===== src/rtl/dm_load_unit.sv =====
// Data-memory load unit: issues word reads for M-stage loads over a req/ack
// handshake, stalls the pipeline meanwhile, and extracts/extends the result.
module dm_load_unit (
  input  logic        clk,
  input  logic        reset,
  input  logic        M_load,
  input  logic [31:0] M_addr,
  input  logic [2:0]  M_load_type,
  input  logic        flush,
  output logic        stall_out,
  output logic        exc_adel,
  output logic        mem_req,
  output logic [31:0] mem_addr,
  input  logic        mem_ack,
  input  logic [31:0] mem_rdata,
  output logic [31:0] W_ld_data,
  output logic        W_ld_valid
);

  typedef enum logic [1:0] {
    S_IDLE  = 2'd0,
    S_WAIT  = 2'd1,
    S_DONE  = 2'd2,
    S_DRAIN = 2'd3
  } state_t;

  localparam logic [2:0] LT_LW  = 3'd0;
  localparam logic [2:0] LT_LH  = 3'd1;
  localparam logic [2:0] LT_LHU = 3'd2;
  localparam logic [2:0] LT_LB  = 3'd3;
  localparam logic [2:0] LT_LBU = 3'd4;

  state_t      state_q, state_d;
  logic [29:0] word_q, word_d;
  logic [1:0]  off_q, off_d;
  logic [2:0]  type_q, type_d;
  logic [31:0] data_q, data_d;

  logic        type_valid;
  logic        misaligned;
  logic        accept;
  logic [7:0]  sel_byte;
  logic [15:0] sel_half;
  logic [31:0] ext_data;

  assign type_valid = (M_load_type <= LT_LBU);

  always_comb begin
    misaligned = 1'b0;
    case (M_load_type)
      LT_LW:         misaligned = (M_addr[1:0] != 2'b00);
      LT_LH, LT_LHU: misaligned = M_addr[0];
      default:       misaligned = 1'b0;
    endcase
  end

  assign accept = (state_q == S_IDLE) && M_load && type_valid && !misaligned && !flush;

  // Lane selection uses the latched offset, not the live M-stage address.
  always_comb begin
    sel_byte = 8'h00;
    case (off_q)
      2'd0: sel_byte = mem_rdata[7:0];
      2'd1: sel_byte = mem_rdata[15:8];
      2'd2: sel_byte = mem_rdata[23:16];
      2'd3: sel_byte = mem_rdata[31:24];
      default: sel_byte = 8'h00;
    endcase
    sel_half = off_q[1] ? mem_rdata[31:16] : mem_rdata[15:0];
  end

  always_comb begin
    ext_data = mem_rdata;
    case (type_q)
      LT_LH:   ext_data = {{16{sel_half[15]}}, sel_half};
      LT_LHU:  ext_data = {16'h0000, sel_half};
      LT_LB:   ext_data = {{24{sel_byte[7]}}, sel_byte};
      LT_LBU:  ext_data = {24'h000000, sel_byte};
      default: ext_data = mem_rdata;
    endcase
  end

  always_comb begin
    state_d   = state_q;
    word_d    = word_q;
    off_d     = off_q;
    type_d    = type_q;
    data_d    = data_q;
    stall_out = 1'b0;
    exc_adel  = 1'b0;
    case (state_q)
      S_IDLE: begin
        exc_adel = M_load && type_valid && misaligned;
        if (accept) begin
          state_d   = S_WAIT;
          word_d    = M_addr[31:2];
          off_d     = M_addr[1:0];
          type_d    = M_load_type;
          stall_out = 1'b1;
        end
      end
      S_WAIT: begin
        stall_out = 1'b1;
        // A flush coinciding with the ack discards the data outright.
        if (flush) begin
          state_d = mem_ack ? S_IDLE : S_DRAIN;
        end else if (mem_ack) begin
          data_d  = ext_data;
          state_d = S_DONE;
        end
      end
      S_DONE: begin
        state_d = S_IDLE;
      end
      S_DRAIN: begin
        stall_out = M_load;
        if (mem_ack) begin
          state_d = S_IDLE;
        end
      end
      default: state_d = S_IDLE;
    endcase
  end

  always_ff @(posedge clk or negedge reset) begin
    if (!reset) begin
      state_q <= S_IDLE;
      word_q  <= 30'd0;
      off_q   <= 2'd0;
      type_q  <= 3'd0;
      data_q  <= 32'd0;
    end else begin
      state_q <= state_d;
      word_q  <= word_d;
      off_q   <= off_d;
      type_q  <= type_d;
      data_q  <= data_d;
    end
  end

  assign mem_req    = (state_q == S_WAIT) || (state_q == S_DRAIN);
  assign mem_addr   = {word_q, 2'b00};
  assign W_ld_data  = data_q;
  assign W_ld_valid = (state_q == S_DONE);

endmodule


===== config.mk =====
export PLATFORM = ihp-sg13g2
export DESIGN_NAME = dm_load_unit
export DESIGN_NICKNAME = d
export VERILOG_FILES = /design/src/rtl/dm_load_unit.sv
export SDC_FILE = /design/constraint.sdc
export NUM_CORES = 1
export LEC_CHECK = 0
export ABC_AREA = 1
export BUFFER_PORTS_ARGS = -buffer_cell sg13g2_buf_2
export CAP_MARGIN = 15
export CELL_PAD_IN_SITES_DETAIL_PLACEMENT = 1
export CELL_PAD_IN_SITES_GLOBAL_PLACEMENT = 2
export CORE_AREA = 20 20 170 173
export DETAILED_ROUTE_END_ITERATION = 16
export DIE_AREA = 0 0 190 193
export PLACE_DENSITY = 0.89
export RECOVER_POWER = 50
export SLEW_MARGIN = 20
export SYNTH_ARGS = -nofsm -noshare
export SYNTH_HDL_FRONTEND = slang
export SYNTH_SLANG_ARGS = --single-unit

===== constraint.sdc =====
create_clock -name clk -period 1.42 [get_ports clk]
set_input_delay 0.142 -clock clk [delete_from_list [all_inputs] [get_ports clk]]
set_output_delay 0.142 -clock clk [all_outputs]
set_load 0.05 [all_outputs]

======== Word-level counts from Yosys, hierarchy flattened ========
Cells that the tools add are included.
storage, ports and cells
  bits in latches ......................... 0
  memories kept ........................... 0
  memory bits (writable) .................. 0
  input port bits ......................... 72
  register bits after elaboration ......... 69
  logic and storage cells ................. 52
  memory bits (read-only) ................. 0
operators by class
  order comparisons ....................... 1
  eq/ne operators ......................... 15
  shift-type cells ........................ 0
  reductions and logical operators ........ 17
  multiply operators ...................... 0
  mux-type cells .......................... 13
  bitwise operators ....................... 1
  $add $sub $neg .......................... 0
  div/mod/pow operators ................... 0
operators with widths
  kind                                                              count
  32-bit case mux with 4 select lines                               1
  8-bit case mux with 4 select lines                                1
  16-bit 2-to-1 mux                                                 1
  2-bit 2-to-1 mux                                                  5
  3-bit by 2-bit == test with 1-bit output (second input constant)  3
  2-bit == test (second input constant)                             4
  2-bit case mux with 4 select lines                                1
  3-bit by 1-bit == test with 1-bit output (second input constant)  2
  1-bit logical AND                                                 6
  3-bit AND reduction                                               2
  2-bit by 1-bit == test with 1-bit output (second input constant)  2
  2-bit zero test                                                   2
  2-bit inequality test (second input constant)                     2
  3-bit == test (second input constant)                             1
  3-bit <= comparator (second input constant)                       1
  3-bit zero test                                                   1
  3-bit inequality test (second input constant)                     1
  1-bit case mux with 3 select lines                                1
  1-bit zero test                                                   2
  1-bit 2-to-1 mux                                                  2
  1-bit case mux with 2 select lines                                1
  2-bit AND reduction                                               1
  2-bit nonzero test                                                1
  2-bit OR reduction                                                1
  other kinds (2)                                                   2

======== Depth between registers and ports, before layout ========
Gate-level depths: netlist of run 1.
  depth after elaboration ................. 8
  depth in mapped cells ................... 9
  mapped depth without buffers ............ 8

======== Least setup slack after synthesis of run 1 ========
Ideal clock, no wire load.
  kind .................................... input port to output port
  start ................................... input port M_load_type[1]
  end ..................................... output port exc_adel
  buffers on the path ..................... 2
  cell stages on the path ................. 6
  data arrival time ....................... 1.284 ns
  path slack .............................. -0.006 ns
  data required time ...................... 1.278 ns
  cells stage by stage .................... inv_1 -> and3_1 -> o21ai_1 -> buf_1 -> buf_1 -> nor4_1
on the way
  longest elaborated chain between the ends .. 5
ends and longest elaborated chain
  item                                                                                                  line  text
  start: declaration                                                                                    8     input logic [2:0] M_load_type,
  3-bit by 1-bit == test with 1-bit output or 3-bit by 2-bit == test with 1-bit output (tied branches)  50    case (M_load_type)
  2-bit OR reduction                                                                                    50
  1-bit case mux with 2 select lines                                                                    50
  1-bit logical AND (*)                                                                                 93    exc_adel = M_load && type_valid && misaligned;
  1-bit 2-to-1 mux (*)                                                                                  91    case (state_q)
  end: declaration                                                                                      11    output logic exc_adel,
Every way passes the cells marked *; elsewhere a longest branch is shown, timed or not.

======== Worst setup path after layout of run 1 ========
  start ................................... register state_q[1]
  end ..................................... output port stall_out
on the way
  longest elaborated chain between the ends .. 7
ends and longest elaborated chain
  item                                    line    text
  start: declaration                      33      state_t state_q, state_d;
  start signal: assignment                133     state_q <= state_d;
  2-bit zero test                         57, 91
  1-bit logical AND (4 in series)         57      assign accept = (state_q == S_IDLE) && M_load && type_valid && !misaligned && !flush;
  1-bit 2-to-1 mux                        94      if (accept) begin
  1-bit case mux with 3 select lines (*)  91
  end: declaration                        10      output logic stall_out,
Marked as above.

==> impl_metrics.toml, run 1 <==
[outcome]
status = "complete, but fails checks"
violations = "fanout limit"

[global_route]
grt_pass1_vias = 4025
grt_overflow_total = 0
grt_use_metal3_pct = 11.8
grt_pass1_wl_um = 28000
antenna_found_initial = 0
grt_max_degree = 17
grt_util_metal4_pct = 0
grt_usage_pct = 6.87
grt_most_used_layer = "Metal2"
use_metal2_pct = 16.2

[setup_path]
cpMaxStageDelayCell = "dfrbpq_1"
crit_type = "flip-flop to output port"
reg2reg_slack_ns = 0.20
ff2ff_path_depth = 8
worstPathCellList = "inv_1 -> nand2_2 -> nor4_2 -> nand2_1 -> buf_4 -> nand2_1 -> buf_4"
worstPathArrival_ns = 1.22
path_buf_inv = 3
worstReg2RegStart = "off_q[1]$_DFFE_PN0P_"
crit_fanout = 8
timing.rr.end = "W_ld_data[17]$_DFFE_PN0P_"
critPathTopFamily = "simple AND/OR/NAND/NOR gates"
worst_ep_required_time_ns = 1.28
crit_path_start_kind = "flip-flop"
crit_path_end_kind = "output port"
slowest_delay_ns = 0.18

[power]
finalPower_uw = 9100
p_leak_uw = 0.811
pwr_density_cell_nw_per_um2 = 1020
max-vdd-ir-drop_v = 0.0115

[sta]
fin_ws_ns = 0.0577
fin_crit_ns = 1.36
timing.final.crit_share_pct = 95.9
finalMaxSlewViolations = 0
hold_viol_final = 0
maxSlewHeadroom_pct = 89.3
finalSetupTns_ns = 0
drv_fanout = 1
clock.fmax_ghz = 0.734
worst_slew_pin_slew_ns = 0.267
setup_viol = 0
skew_ns = 0.0131

[clock_network]
clk_latency_ns = 0.30
cts-root-buf = "buf_8"
clk_pin_slew_ns = 0.03
htree_levels = 4
cts.sinks = 69
cts_max_path_buffers = 2
cts_tree = "built"
cts_buffers = 17

[layout]
mostFrequentLayoutCells = "nand2_1, buf_2, nor2_1"
drive_above_1_share_pct = 20.4
area_delta_synth_final_pct = 34.7
design_area_sq_um = 8910
final_nets = 743
n_antenna_cell = 0
layout_commonest_cell = "nand2_1"

[routing]
vias = 3589
wl_per_cell_um = 27.2
postRouteAntennaNets = 0
route.metal4.wl_um = 265
wl_metal2_um = 9280
dr.pass1.iters = 4
drt-initial-drc-count = 90
dr_wl_metal3_um = 8940
drc_errors = 0
via_per_inst = 5.28
wl_um = 18500

[hold_path]
hold_class = "primary input to flip-flop"
min_from = "M_addr[26]"
hold_path_end = "word_q[24]$_DFFE_PN0P_"
hold_path_depth = 3

[floorplan]
start_util_pct = 30.0
coreArea_sq_um = 22100
dieArea_sq_um = 36700
die_y_um = 193
ios = 140
die_x_um = 190
n_tap_cell = 0
rows = 39

[synthesis]
ys_ff_latch = 69
avgSynthCellArea_sq_um = 13.8
yosys_warnings = 1
yosysSeqAreaShare_pct = 51.1
yosysUniqueCellTypes = 23
syn_inst = 481
netlist_area_sq_um = 6620

[place]
post-dp-hpwl_um = 15400
gp_congestion = 0.590
place_ws_ns = 0.158
port_buffers = 137
dpl_cell_area_sq_um = 8120

[run]
max-cap-violations = 0
-- cells in the mapped netlist, drive strengths merged --
library cell    n  area share [%]
and2            1            0.14
nand2         117              13
dfrbpq         69              51
nor3            9             1.3
nand3          55             7.5
nand3b          1            0.19
a21oi           3            0.41
buf            26             3.3
o21ai          38             5.2
nor4            2            0.49
and3            1            0.19
nor2           99              11
tielo           1            0.11
nor2b          16             2.2
nand2b          7            0.96
inv            36             3.0
-- final cells by class --
class,instances,area [sq um]
Tie cell,2,14.5
Inverter,36,198
Fill cell,1639,13200
Sequential cell,69,3380
Clock inverter,11,59.9
Clock buffer,17,749
Timing Repair Buffer,196,1680
Multi-Input combinational cell,349,2830
-- layer usage --
layer / vias to the layer above / part of all wire (%)
Metal1: 1957 / -
Metal2: 1601 / 50
Metal3: 29 / 48
Metal4: 2 / 1.4
Metal5: - / 0.038
-- per-stage QoR --
stage	utilization (%)	std cells	hold slack, ns
2_1_floorplan	-	482	0.215
3_3_place_gp	36.8	649	0.277
3_5_place_dp	36.8	649	0.282
4_1_cts	40.5	677	0.00128
5_1_grt	40.4	680	0.00644
6_report	40.4	680	0.0278
-- report_power, final --
group / internal, uW / total, uW / switching [uW]
Clock: 1710 / 2430 / 723
Sequential: 3580 / 3840 / 261
Combinational: 823 / 2830 / 2010
-- cell families (layout without fill, tap and decap cells) --
group                  Yosys count  after routing  share of synthesized area [%]
AOI/OAI and AO/OA               41             41                           5.62
buffers and inverters           62            260                           6.25
other                            1              2                          0.110
and+or+nand+nor                308            308                           36.9
DFF                             69             69                           51.1
-- worst register-to-register path, stage delays in order, from the launching register on --
cell	delay (ns)
dfrbpq_1	0.23
inv_1	0.10
nand2_1	0.08
nand2_1	0.06
nand3b_1	0.09
o21ai_1	0.24
buf_4	0.20
nor2_1	0.05
nor2_1	0.06
-- registers in the layout (all words and copies together) (netlist names) --
register   count
word_q        30
off_q          2
state_q        2
type_q         3
W_ld_data     32
-- repair_timing --
action / in CTS / in global routing
hold buffers: 0 / 2
setup endpoints to repair: 1 / 1
setup buffers: 0 / 1
gates resized for setup: 4 / 2
endpoints found under the hold margin: 0 / 2
-- how the worst max path moves through the flow --
stage / start / end / slack (ns) / cells past startpoint
2_1_floorplan: state_q[0]$_DFFE_PN0P_ / stall_out / 0.05 / 7
3_3_place_gp: state_q[0]$_DFFE_PN0P_ / type_q[0]$_DFFE_PN0P_ / 0.24 / 7
3_5_place_dp: state_q[0]$_DFFE_PN0P_ / type_q[0]$_DFFE_PN0P_ / 0.16 / 7
4_1_cts: state_q[0]$_DFFE_PN0P_ / stall_out / 0.04 / 7
5_1_grt: state_q[1]$_DFFE_PN0P_ / stall_out / -0.01 / 7
6_report: state_q[1]$_DFFE_PN0P_ / stall_out / 0.06 / 7
Power figures use the tool's default switching activity.
==> run 2, diff against run 1 <==
--- a/config.mk
+++ b/config.mk
@@ -10,10 +10,10 @@
 export CAP_MARGIN = 15
 export CELL_PAD_IN_SITES_DETAIL_PLACEMENT = 1
 export CELL_PAD_IN_SITES_GLOBAL_PLACEMENT = 2
-export CORE_AREA = 20 20 170 173
+export CORE_AREA = 20 20 175 178
 export DETAILED_ROUTE_END_ITERATION = 16
-export DIE_AREA = 0 0 190 193
-export PLACE_DENSITY = 0.89
+export DIE_AREA = 0 0 195 198
+export PLACE_DENSITY = 0.88
 export RECOVER_POWER = 50
 export SLEW_MARGIN = 20
 export SYNTH_ARGS = -nofsm -noshare
==> constraint.sdc (replaced) <==
create_clock -name clk -period 1.1 [get_ports clk]
set_input_delay 0.11 -clock clk [delete_from_list [all_inputs] [get_ports clk]]
set_output_delay 0.11 -clock clk [all_outputs]
set_load 0.05 [all_outputs]
==> run 2 against run 1 <==
The run ends with fanout limit, setup timing unresolved; first-iteration DRC count rose by 44%; non-clock buffer count is 63 higher; register-to-register slack worse by 0.25 ns; power is 35% higher; highest routed layer is now Metal4; final cell count increased by 9.9%; clock-buffer cell count rose by 4; worst hold slack worse by 0.025 ns; combinational power rose by 47%.
==> impl_metrics.toml, run 2 (same netlist as run 1, synthesis figures left out) <==
[clock_network]
clk_pin_slew_ns = 0.03
htree_levels = 4
cts_tree = "built"
cts_buffers = 17
cts_max_path_buffers = 2
cts.sinks = 69
cts-root-buf = "buf_8"
clk_latency_ns = 0.30

[routing]
dr.pass1.iters = 4
drc_errors = 0
route.metal4.wl_um = 246
wl_metal2_um = 10700
via_per_inst = 5.24
postRouteAntennaNets = 0
vias = 3911
drt-initial-drc-count = 130
dr_wl_metal3_um = 9240
wl_per_cell_um = 27.0
wl_um = 20200
top_layer = "Metal4"

[floorplan]
rows = 41
dieArea_sq_um = 38600
n_tap_cell = 0
die_x_um = 195
die_y_um = 198
ios = 140
start_util_pct = 27.6
coreArea_sq_um = 24000

[global_route]
grt_pass1_vias = 4203
antenna_found_initial = 0
grt_overflow_total = 0
grt_max_degree = 17
grt_usage_pct = 6.92
grt_pass1_wl_um = 29800

[place]
gp_congestion = 0.584
post-dp-hpwl_um = 15600
port_buffers = 137
place_ws_ns = -0.0674

[setup_path]
worstPathArrival_ns = 1.10
crit_type = "flip-flop to output port"
crit_path_end_kind = "output port"
crit_path_start_kind = "flip-flop"
worst_ep_required_time_ns = 0.99
crit_fanout = 2

[outcome]
status = "complete, but fails checks"
violations = "fanout limit, setup timing"

[sta]
rsz0062_at_grt = "yes"
maxSlewHeadroom_pct = 89.6
finalMaxSlewViolations = 0
hold_viol_final = 0
worst_slew_pin_slew_ns = 0.260
setup_viol = 5
fin_crit_ns = 1.21
skew_ns = 0.0102
clock.fmax_ghz = 0.827
worst_hold_slack_ns = 0.00293
fin_ws_ns = -0.109
timing.final.crit_share_pct = 110
drv_fanout = 1

[hold_path]
hold_class = "primary input to flip-flop"

[power]
p_leak_uw = 0.865
max-vdd-ir-drop_v = 0.0143
pwr_density_cell_nw_per_um2 = 1200

[layout]
layout_commonest_cell = "buf_2"
area_delta_synth_final_pct = 54.6
fillers = 1733
drive_above_1_share_pct = 28.1
n_antenna_cell = 0
largest_register_ffs = 32
mostFrequentLayoutCells = "buf_2, nand2_1, nor2_1"
final_nets = 806

[run]
max-cap-violations = 0
==> run 2: cell types whose count changed in the layout (fill, tap and decap cells not counted), moves of 6 or more <==
cell,change
buf_1,-18
buf_16,+6
buf_2,+34
buf_8,+13
dlygate4sd3_1,+28
nand2_1,-8
nand2_2,+8
==> run 2: path summary, 6_finish.rpt <==
path / from / to / slack [ns] / cells past startpoint
worst max register to register: state_q[1]$_DFFE_PN0P_ / word_q[13]$_DFFE_PN0P_ / -0.05 / 9
min in group asynchronous: reset / word_q[26]$_DFFE_PN0P_ / 0.26 / 2
max in group asynchronous: reset / off_q[1]$_DFFE_PN0P_ / 0.51 / 3
worst min-delay path: M_load_type[2] / type_q[2]$_DFFE_PN0P_ / 0.003 / 3
worst max-delay path: state_q[1]$_DFFE_PN0P_ / stall_out / -0.11 / 7
worst min register to register: word_q[24]$_DFFE_PN0P_ / word_q[24]$_DFFE_PN0P_ / 0.29 / 2
==> run 2: through the flow <==
| stage | cells | util, % | setup TNS [ns] | cell area [sq um] | power (uW) |
|---|---|---|---|---|---|
| detailed placement | 664 | 35.0 | -1.09 | 8390 | 8920 |
| floorplan | 482 | - | -0.923 | 6670 | 7450 |
| finish | 747 | 42.7 | -0.270 | 10200 | 12300 |
| global route | 747 | 42.7 | -1.68 | 10200 | 12900 |
| global placement | 664 | 35.0 | 0 | 8390 | 8810 |
| CTS | 733 | 41.0 | -0.125 | 9820 | 12300 |
==> run 2: final cells by class <==
type	count	area, sq um	area share [%]
tie cells	2	14.5	0.142
repair buffers	259	2920	28.5
inverters	36	207	2.02
clock inverters	11	59.9	0.585
multi-input cells	349	2860	28.0
flip-flops and latches	69	3390	33.1
clock buffers	21	778	7.61
==> run 2: what timing repair did <==
| item | in CTS | in global routing |
|---|---|---|
| gates cloned | 0 | 0 |
| pin swaps | 2 | 31 |
| resized for setup | 13 | 47 |
| setup buffers | 8 | 16 |
| setup endpoints to repair | 30 | 67 |
| endpoints found under the hold margin | 31 | 1 |
| hold buffers | 30 | 1 |
==> run 2: power breakdown <==
part | internal [uW] | total [uW] | switching, uW
clock network | 2250 | 3180 | 937
logic | 1440 | 4160 | 2720
registers | 4620 | 4950 | 334
total | 8300 | 12300 | 3990
==> run 2: worst max-delay path, cell delays in order (launching register included) <==
cell,delay (ns)
dfrbpq_2,0.19
inv_2,0.04
nand2_2,0.06
nor4_2,0.18
nand2_2,0.10
buf_8,0.10
nand2_2,0.04
buf_8,0.09
==> run 2: per-layer routing <==
metal   track usage, %  vias to the layer above
Metal1               -                     2092
Metal3            11.2                       39
Metal4               0                        0
Metal5               0                        -
Metal2            17.1                     1780
==> run 3, diff against run 2 <==
--- a/config.mk
+++ b/config.mk
@@ -10,9 +10,9 @@
 export CAP_MARGIN = 15
 export CELL_PAD_IN_SITES_DETAIL_PLACEMENT = 1
 export CELL_PAD_IN_SITES_GLOBAL_PLACEMENT = 2
-export CORE_AREA = 20 20 175 178
+export CORE_AREA = 20 20 138 228
 export DETAILED_ROUTE_END_ITERATION = 16
-export DIE_AREA = 0 0 195 198
+export DIE_AREA = 0 0 158 248
 export PLACE_DENSITY = 0.88
 export RECOVER_POWER = 50
 export SLEW_MARGIN = 20
==> run 3 against run 2 <==
The flow still finishes with violations (fanout limit, setup timing); first-iteration DRC count down 0.77%; non-clock buffer count down 10; sequential cell count unchanged.
==> impl_metrics.toml, run 3 (same netlist as run 1, synthesis figures left out) <==
[outcome]
status = "complete, but fails checks"
violations = "fanout limit, setup timing"

[run]
max-cap-violations = 0

[clock_network]
cts_max_path_buffers = 2
clk_latency_ns = 0.30
clk_pin_slew_ns = 0.03
cts_buffers = 17
htree_levels = 4
cts-root-buf = "buf_8"
cts_tree = "built"
cts.sinks = 69

[routing]
wl_per_cell_um = 27.7
via_per_inst = 5.29
wl_metal2_um = 11300
route.metal4.wl_um = 209
postRouteAntennaNets = 0
vias = 3901
wl_um = 20400
drt-initial-drc-count = 129
dr_wl_metal3_um = 8870
drc_errors = 0
dr.pass1.iters = 6

[power]
switching_share_pct = 32.7
p_leak_uw = 0.871
finalPower_uw = 12400
intPower_uw = 8360
pwr-share-seq_pct = 40.0
max-vdd-ir-drop_v = 0.0282
clockPowerShare_pct = 25.7
p_comb_share_pct = 34.2
p_sw_uw = 4060
pwr_density_cell_nw_per_um2 = 1220

[global_route]
grt_max_degree = 17
grt_usage_pct = 7.09
grt_overflow_total = 0
grt_pass1_vias = 4235
antenna_found_initial = 0
grt_pass1_wl_um = 30300

[floorplan]
die_y_um = 248
dieArea_sq_um = 39200
coreArea_sq_um = 24000
ios = 140
start_util_pct = 27.6
n_tap_cell = 0
die_x_um = 158
rows = 54

[setup_path]
crit_type = "flip-flop to output port"
crit_path_start_kind = "flip-flop"
reg2reg_slack_ns = 0
ff2ff_path_depth = 10
worst_ep_required_time_ns = 0.99
crit_fanout = 3
worstPathArrival_ns = 1.06
crit_path_end_kind = "output port"

[layout]
final_util_pct = 42.6
drive_above_1_share_pct = 34.6
area_delta_synth_final_pct = 54.6
fillers = 1727
final_nets = 796
final_cells = 737
mostFrequentLayoutCells = "buf_2, nor2_1, nand2_1"
largest_register_ffs = 32
n_antenna_cell = 0
layout_commonest_cell = "buf_2"

[place]
placedCellCount = 660
port_buffers = 137
place_ws_ns = -0.104
gp_congestion = 0.586
post-dp-hpwl_um = 16100

[hold_path]
hold_class = "primary input to flip-flop"
hold_path_depth = 3

[sta]
worst_slew_pin_slew_ns = 0.270
hold_viol_final = 0
clock.fmax_ghz = 0.853
fin_ws_ns = -0.0719
rsz0062_at_grt = "yes"
timing.final.crit_share_pct = 107
skew_ns = 0.00960
setup_viol = 2
maxSlewHeadroom_pct = 89.2
fin_crit_ns = 1.17
finalMaxSlewViolations = 0
drv_fanout = 1
run 3: cell count changes in the layout (fill, tap and decap cells not counted), sizes merged:
cell | before | now
buf | 249 | 240
dlygate4sd2 | 1 | 0
run 3: layout make-up:
cell class              count  area, sq um  share of cell area (%)
tie cells                   2         14.5                   0.142
multi-input cells         349         2980                    29.2
clock buffers              21          778                    7.61
flip-flops and latches     69         3390                    33.2
repair buffers            249         2790                    27.3
clock inverters            11         59.9                   0.586
inverters                  36          209                    2.04
run 3: timing repair:
action | in CTS | in global routing
gates resized for setup | 18 | 75
pin swaps | 3 | 17
endpoints found under the setup margin | 23 | 66
setup buffers | 8 | 9
hold buffers | 30 | 0
hold endpoints to repair | 31 | 0
run 3: worst paths after layout:
| check | start | endpoint |
|---|---|---|
| worst max-delay path | state_q[0]$_DFFE_PN0P_ | stall_out |
| worst min-delay path | M_addr[6] | word_q[4]$_DFFE_PN0P_ |
| worst max register to register | state_q[0]$_DFFE_PN0P_ | word_q[13]$_DFFE_PN0P_ |
| worst min register to register | word_q[12]$_DFFE_PN0P_ | word_q[12]$_DFFE_PN0P_ |
| max in group asynchronous | reset | type_q[2]$_DFFE_PN0P_ |
| min in group asynchronous | reset | word_q[23]$_DFFE_PN0P_ |
run 3: routing by layer:
metal / share of wire (%) / GRT usage [%] / vias up
Metal1: - / - / 2072
Metal2: 55 / 18.0 / 1789
Metal3: 44 / 11.0 / 40
Metal4: 1.0 / 0 / 0
Metal5: 0 / 0 / -
run 3: through the flow:
step | hold slack [ns] | instance area, sq um | TNS (ns)
2_1_floorplan | 0.182 | 6670 | -0.923
3_5_place_dp | 0.280 | 8370 | -0.889
6_report | 0.00727 | 10200 | -0.118
3_3_place_gp | 0.268 | 8360 | 0
4_1_cts | 0.000467 | 9830 | -0.122
5_1_grt | 0.00474 | 10200 | -2.62
run 3: critical path, cell delays in order (launching register included):
cell and delay (ns):
dfrbpq_2 0.19, inv_4 0.03, nand2_2 0.06, nor4_2 0.17
nand2_2 0.10, buf_8 0.09, nand2_2 0.04, buf_8 0.09
run 3: power by group through the flow:
stage / Combinational (uW) / Sequential [uW] / Clock [uW]
after floorplan: 1110 / 6330 / 0
after global placement: 3840 / 4960 / 0
after detailed placement: 3910 / 4980 / 0
after CTS: 4020 / 4970 / 3260
after global routing: 4570 / 5060 / 3370
final: 4260 / 4980 / 3200
